<file path="config.mk">
export PLATFORM = ihp-sg13g2
export DESIGN_NAME = apb_master
export DESIGN_NICKNAME = d
export VERILOG_FILES = /design/src/rtl/apb_pkg.sv /design/src/rtl/apb_timeout_ctr.sv /design/src/rtl/apb_master.sv
export SDC_FILE = /design/constraint.sdc
export NUM_CORES = 1
export LEC_CHECK = 0
export BUFFER_PORTS_ARGS = -buffer_cell sg13g2_buf_2
export CAP_MARGIN = 20
export CORE_MARGIN = 24
export CORE_UTILIZATION = 40
export CTS_BUF_LIST = sg13g2_buf_2 sg13g2_buf_4 sg13g2_buf_8
export CTS_CLUSTER_SIZE = 4
export DETAILED_ROUTE_END_ITERATION = 8
export PLACE_DENSITY_LB_ADDON = 0.2
export SYNTH_ARGS = -nofsm -noshare
export SYNTH_HDL_FRONTEND = slang
export SYNTH_SLANG_ARGS = --single-unit
</file>
<file path="constraint.sdc">
create_clock -name PCLK -period 1.2 [get_ports PCLK]
set_input_delay 0.24 -clock PCLK [delete_from_list [all_inputs] [get_ports PCLK]]
set_output_delay 0.24 -clock PCLK [all_outputs]
set_load 0.05 [all_outputs]
</file>
<file path="src/rtl/apb_pkg.sv">
// Shared APB definitions: FSM state encoding and default bus widths.
// The completer side is expected to adopt this package as well.
package apb_pkg;

  localparam int unsigned APB_ADDR_W_DEF = 32;
  localparam int unsigned APB_DATA_W_DEF = 32;

  typedef enum logic [1:0] {
    APB_IDLE   = 2'b00,
    APB_SETUP  = 2'b01,
    APB_ACCESS = 2'b10
  } apb_state_t;

endpackage

</file>
<file path="src/rtl/apb_timeout_ctr.sv">
// ACCESS wait-state counter. expired_o pulses on the wait cycle whose
// increment would bring the count up to limit_i.
module apb_timeout_ctr
  import apb_pkg::*;
(
  input  logic       clk_i,
  input  logic       rst_i,
  input  logic       clear_i,
  input  logic       inc_i,
  input  logic [7:0] limit_i,
  output logic       expired_o
);

  logic [7:0] cnt_q, cnt_d;

  always_comb begin
    cnt_d = cnt_q;
    if (clear_i)
      cnt_d = '0;
    else if (inc_i)
      cnt_d = cnt_q + 8'd1;
  end

  always_ff @(posedge clk_i) begin
    if (rst_i)
      cnt_q <= '0;
    else
      cnt_q <= cnt_d;
  end

  assign expired_o = inc_i && (cnt_q == limit_i - 8'd1);

endmodule

</file>
<file path="src/rtl/apb_master.sv">
// APB requester: one local command at a time through IDLE->SETUP->ACCESS.
// Define APB_TIMEOUT_EN to abort ACCESS after TIMEOUT_CYCLES wait states.
module apb_master
  import apb_pkg::*;
#(
  parameter int unsigned ADDR_W         = APB_ADDR_W_DEF,
  parameter int unsigned DATA_W         = APB_DATA_W_DEF,
  parameter int unsigned TIMEOUT_CYCLES = 16
) (
  input  logic              PCLK,
  input  logic              PRESET,
  input  logic              cmd_valid,
  output logic              cmd_ready,
  input  logic              cmd_write,
  input  logic [ADDR_W-1:0] cmd_addr,
  input  logic [DATA_W-1:0] cmd_wdata,
  output logic              rsp_valid,
  output logic [DATA_W-1:0] rsp_rdata,
  output logic              rsp_err,
  output logic              PSEL,
  output logic              PENABLE,
  output logic [ADDR_W-1:0] PADDR,
  output logic              PWRITE,
  output logic [DATA_W-1:0] PWDATA,
  input  logic              PREADY,
  input  logic [DATA_W-1:0] PRDATA
);

  if (TIMEOUT_CYCLES < 1 || TIMEOUT_CYCLES > 255) begin : g_bad_timeout
    $error("apb_master: TIMEOUT_CYCLES must be in 1..255");
  end

  apb_state_t        state_q, state_d;
  logic              psel_q, psel_d;
  logic              penable_q, penable_d;
  logic [ADDR_W-1:0] paddr_q, paddr_d;
  logic              pwrite_q, pwrite_d;
  logic [DATA_W-1:0] pwdata_q, pwdata_d;
  logic              rsp_valid_q, rsp_valid_d;
  logic [DATA_W-1:0] rsp_rdata_q, rsp_rdata_d;
  logic              expired;
  logic              abort;

  assign cmd_ready = (state_q == APB_IDLE) || ((state_q == APB_ACCESS) && PREADY);
  assign abort     = (state_q == APB_ACCESS) && !PREADY && expired;

`ifdef APB_TIMEOUT_EN
  logic rsp_err_q;

  apb_timeout_ctr u_timeout_ctr (
    .clk_i    (PCLK),
    .rst_i    (PRESET),
    .clear_i  (state_q == APB_SETUP),
    .inc_i    ((state_q == APB_ACCESS) && !PREADY),
    .limit_i  (8'(TIMEOUT_CYCLES)),
    .expired_o(expired)
  );

  always_ff @(posedge PCLK) begin
    if (PRESET)
      rsp_err_q <= 1'b0;
    else
      rsp_err_q <= abort;
  end

  assign rsp_err = rsp_err_q;
`else
  assign expired = 1'b0;
  assign rsp_err = 1'b0;
`endif

  always_comb begin
    state_d     = state_q;
    psel_d      = psel_q;
    penable_d   = penable_q;
    paddr_d     = paddr_q;
    pwrite_d    = pwrite_q;
    pwdata_d    = pwdata_q;
    rsp_valid_d = 1'b0;
    rsp_rdata_d = rsp_rdata_q;
    unique case (state_q)
      APB_IDLE: begin
        if (cmd_valid) begin
          state_d   = APB_SETUP;
          psel_d    = 1'b1;
          penable_d = 1'b0;
          paddr_d   = cmd_addr;
          pwrite_d  = cmd_write;
          pwdata_d  = cmd_wdata;
        end
      end
      APB_SETUP: begin
        state_d   = APB_ACCESS;
        penable_d = 1'b1;
      end
      APB_ACCESS: begin
        if (PREADY) begin
          rsp_valid_d = 1'b1;
          rsp_rdata_d = pwrite_q ? '0 : PRDATA;
          // A command accepted on the completion edge skips IDLE; PSEL stays high.
          if (cmd_valid) begin
            state_d   = APB_SETUP;
            psel_d    = 1'b1;
            penable_d = 1'b0;
            paddr_d   = cmd_addr;
            pwrite_d  = cmd_write;
            pwdata_d  = cmd_wdata;
          end else begin
            state_d   = APB_IDLE;
            psel_d    = 1'b0;
            penable_d = 1'b0;
          end
        end else if (abort) begin
          state_d     = APB_IDLE;
          psel_d      = 1'b0;
          penable_d   = 1'b0;
          rsp_valid_d = 1'b1;
          rsp_rdata_d = '0;
        end
      end
      default: begin
        state_d   = APB_IDLE;
        psel_d    = 1'b0;
        penable_d = 1'b0;
      end
    endcase
  end

  always_ff @(posedge PCLK) begin
    if (PRESET) begin
      state_q     <= APB_IDLE;
      psel_q      <= 1'b0;
      penable_q   <= 1'b0;
      paddr_q     <= '0;
      pwrite_q    <= 1'b0;
      pwdata_q    <= '0;
      rsp_valid_q <= 1'b0;
      rsp_rdata_q <= '0;
    end else begin
      state_q     <= state_d;
      psel_q      <= psel_d;
      penable_q   <= penable_d;
      paddr_q     <= paddr_d;
      pwrite_q    <= pwrite_d;
      pwdata_q    <= pwdata_d;
      rsp_valid_q <= rsp_valid_d;
      rsp_rdata_q <= rsp_rdata_d;
    end
  end

  assign PSEL      = psel_q;
  assign PENABLE   = penable_q;
  assign PADDR     = paddr_q;
  assign PWRITE    = pwrite_q;
  assign PWDATA    = pwdata_q;
  assign rsp_valid = rsp_valid_q;
  assign rsp_rdata = rsp_rdata_q;

endmodule

</file>
---- Word level (Yosys, flattened, before mapping) ----
Cells that the tools add are included.
cells by class
  equal/unequal tests ..................... 4
  mux-type cells .......................... 23
  bitwise logic cells ..................... 2
  reduce and logical (&&, ||, !) cells .... 9
operator list
  kind                number
  $mux 32             6
  $pmux 32 s2         2
  $mux 1              9
  $pmux 1 s3          2
  $pmux 2 s3          1
  $reduce_and 2->1    3
  $mux 2              2
  $ne 2x2->1 const B  2
  $reduce_and 3->1    1
  $eq 2x1->1 const B  1
  $eq 2x2->1 const B  1
  $logic_not 2->1     1
  $not 1->1           2
  $pmux 1 s2          1
  $reduce_bool 2->1   1
  $reduce_or 2->1     1
  $logic_and 1x1->1   1
  $logic_or 1x1->1    1
storage, ports and cells
  flip-flop bits (word level) ............. 102
  bits of input ports ..................... 101
  output and inout bits ................... 102

---- Depth between registers and ports, before layout ----
  depth after elaboration ................. 3
  depth in mapped cells ................... 6
  mapped depth without buffers ............ 3

---- Worst setup path after synthesis ----
OpenSTA, ideal clock, no wires.
  kind .................................... reg-to-reg
  from .................................... register state_q[1]
  to ...................................... register pwdata_q[0] (netlist: PWDATA[0])
  arrival time ............................ 0.922 ns
  path slack .............................. 0.160 ns
  cell stages (with the launch flop) ...... 7
  clock period less this slack ............ 1.040 ns
  cell sequence ........................... dfrbpq_1 -> nor2b_2 -> nor2b_2 -> buf_8 -> buf_16 -> buf_16 -> mux2_1
between the ends
  longest elaborated chain between the ends .. 3
ends and longest elaborated chain
  item                                                              RTL line           text
  start: declaration                                                apb_master.sv:33   apb_state_t state_q, state_d;
  start signal: assignment                                          apb_master.sv:140  state_q <= state_d;
  $eq 2x2->1 or $logic_not 2->1 (tied branches)                     apb_master.sv:81   unique case (state_q)
  $ne 2x2->1 (no source line) or $reduce_bool 2->1 (tied branches)  n/a
  $reduce_and 2->1 (no source line)                                 n/a
  end signal: assignment                                            apb_master.sv:145  pwdata_q <= pwdata_d;
  end: declaration                                                  apb_master.sv:38   logic [DATA_W-1:0] pwdata_q, pwdata_d;
Several ways; a longest one is shown, not always the timed one.
A chain may end at the register's enable or synchronous reset.

---- Worst setup path after layout ----
  from .................................... register state_q[1]
  to ...................................... output port cmd_ready
between the ends
  longest elaborated chain between the ends .. 3
ends and longest elaborated chain
  item                RTL line          text
  $eq 2x2->1          apb_master.sv:44  assign cmd_ready = (state_q == APB_IDLE) || ((state_q == APB_ACCESS) && PREADY);
  $logic_and 1x1->1   apb_master.sv:44
  $logic_or 1x1->1 *  apb_master.sv:44
  end: declaration    apb_master.sv:13  output logic cmd_ready,
Every way passes the cells marked *; elsewhere a longest branch is shown, timed or not.

==> impl_metrics.tcl <==
set metrics [dict create \
    syn_area_per_cell_um2 19.2 \
    synthCells 477 \
    failed_checks "fanout limit" \
    final_common_cell "buf_2" \
    worst-r2r-cell-count 5 \
    diodes 0 \
    worstSetupStartpointType "register" \
    cp.arrival_ns 0.83 \
    drv_fanout 1 \
    p_leak_uw 0.701 \
    cp_num_cells 3 \
    critPathKind "reg -> out" \
    max-cap-violations 0 \
    fin_crit_sh_pct 88.9 \
    antenna_found_initial 0 \
    yosysUniqueCellTypes 18 \
    worstPathMaxFanout 6 \
    cp.required_ns 0.96 \
    ys_ff_latch 101 \
    cp-endpoint "cmd_ready" \
    via_per_inst 4.70 \
    syn_to_final_growth_pct 32.4 \
    clock_path_buffers 2 \
    wl_um 20600 \
    timing.fmax_ghz 0.938 \
    yosysWarnings 1 \
    path_clk_slew_ns 0.03 \
    row_count 39 \
    clk-insertion-delay-late_ns 0.23 \
    reg2reg_to "PADDR[23]" \
    path_buf_inv 1 \
    dieArea_um2 39700 \
    clock-root-buffer "buf_8" \
    min_period_ns 1.07 \
    die_x_um 199 \
    slowest_stage "dfrbpq_1" \
    grt_pass1_vias 4360 \
    worst_path_largest_cell_delay_ns 0.24 \
    gp_congestion 0.600 \
    tritoncts "built" \
    nNetsFinal 925 \
    cts_made_buffers 17 \
    wire_per_inst_um 24.7 \
    first_pass_iters 4 \
    ctsResizeCount 0 \
    taps 0 \
    initial_core_util_pct 41.1 \
    drive_gt1_share_pct 28.1 \
    tightest_slew_ns 0.182 \
    initialDrtViolationCount 123 \
    grt_pass1_wl_um 30700 \
    crit_chain "nor2b_2 -> nor2_1 -> buf_2" \
    drc 0 \
    timing.rr.start "state_q[0]" \
    ant_nets 0 \
    grt_overflow 0 \
    setup_tns_ns 0 \
    postCtsHoldBufs 0 \
    synth_largest_area_cell "dfrbpq_1" \
    die_h_um 199 \
    ir_worst_vdd_mv 6.63 \
    power_density_nw_per_um2 642 \
    status "complete, but fails checks" \
    total_power_uw 7790 \
    endpoint_kind "primary output" \
    r2r_slack_ns 0.15 \
    crit_start "state_q[1]" \
    synth_seq_area_share_pct 54.0 \
    pin_count 203 \
    dr_total_vias 3916 \
    cts.sinks 101 \
    drv_slew 0 \
    grt_max_degree 17 \
    post_cts.repair.setup_buffers 0 \
    finalSetupViolations 0 \
    htree_levels 4 \
    hpwl_um 17600 \
    netlist_area_um2 9160 \
    n_fill_cell 1277 \
    core-area_um2 22300 \
    hold_class "in -> reg" \
    grt_setup_unrepaired "no" \
    final_cell_mix "buf_2 (207), nor2b_1 (160), dfrbpq_1 (101), tiehi (101), mux2_1 (66)" \
    netlist.area_leader.share_pct 54.0 \
    slew_headroom_pct 92.8 \
    groute.usage.overall_pct 6.98 \
    hold_viol_final 0 \
    synth.area.top_cells "dfrbpq_1 (54%), nor2b_1 (16%), mux2_1 (13%)" \
    port-buffer-count 201 \
    path_delay_family "flip-flops" \
    finClkSkew_ns 0.00284 \
]
==> cells in the mapped netlist (all sizes together) <==
cell type and count:
nand2b 29, nand2 32, dfrbpq 101, mux2 66, nand3b 5, buf 38, nor2b 163, a21oi 30
tiehi 1, nor2 5, tielo 1, inv 1, o21ai 5
==> metrics by stage <==
step	instances	setup WS (ns)	utilization (%)	area (um2)	hold slack (ns)
3_3_place_gp	805	0.0180	52.4	11700	0.280
5_1_grt	833	0.0596	54.5	12100	0.158
2_1_floorplan	577	0.160	-	9890	0.345
6_report	833	0.134	54.5	12100	0.178
4_1_cts	833	0.108	54.5	12100	0.155
3_5_place_dp	805	0.00979	52.4	11700	0.284
==> how the worst min path moves through the flow <==
stage	from	to	slack [ns]	depth (start not counted)
floorplan	PRDATA[27]	rsp_rdata[27]	0.35	2
global placement	rsp_rdata[5]	rsp_rdata[5]	0.28	2
detailed placement	rsp_rdata[5]	rsp_rdata[5]	0.28	2
CTS	PRDATA[27]	rsp_rdata[27]	0.16	3
global route	PRDATA[27]	rsp_rdata[27]	0.16	3
finish	PRDATA[27]	rsp_rdata[27]	0.18	3
==> flip-flops by register name, indices dropped and copies added (netlist names) <==
name and flops:
state_q 2, rsp_valid 1, PSEL 1, PWRITE 1
PADDR 32, rsp_rdata 32, PWDATA 32
==> power breakdown <==
part           internal (uW)  switching (uW)
sequential              4760            62.8
clock                   1060             826
combinational            489             588
==> worst min-delay path, delay by kind of cell <==
kind / cells / cell delay, ns
AOI/OAI and AO/OA: 1 / 0.05
buffers and inverters: 1 / 0.06
and+or+nand+nor: 1 / 0.03
==> per-layer routing <==
metal / global-route usage [%] / wire (um) / vias up
Metal1: - / - / 2216
Metal2: 17.1 / 11000 / 1675
Metal3: 11.4 / 9440 / 25
Metal4: 0 / 118 / 0
Metal5: 0 / 0 / -
==> cell type report <==
class	instances	area [um2]	area share (%)
tie cells	102	740	6.10
repair buffers	266	2380	19.6
clock buffers	17	401	3.30
multi-input cells	335	3600	29.7
clock inverters	11	59.9	0.493
flip-flops and latches	101	4950	40.8
inverters	1	5.44	0.0448
==> cells by family (layout without fill, tap and decap cells) <==
logic type / count (synthesis) / in the layout / share of synthesized area (%)
compound gates: 35 / 35 / 3.46
buf+inv: 39 / 295 / 6.57
flops: 101 / 101 / 54.0
mux: 66 / 66 / 13.1
other cells: 2 / 102 / 0.158
simple gates: 234 / 234 / 22.7
Power figures use the tool's default switching activity.
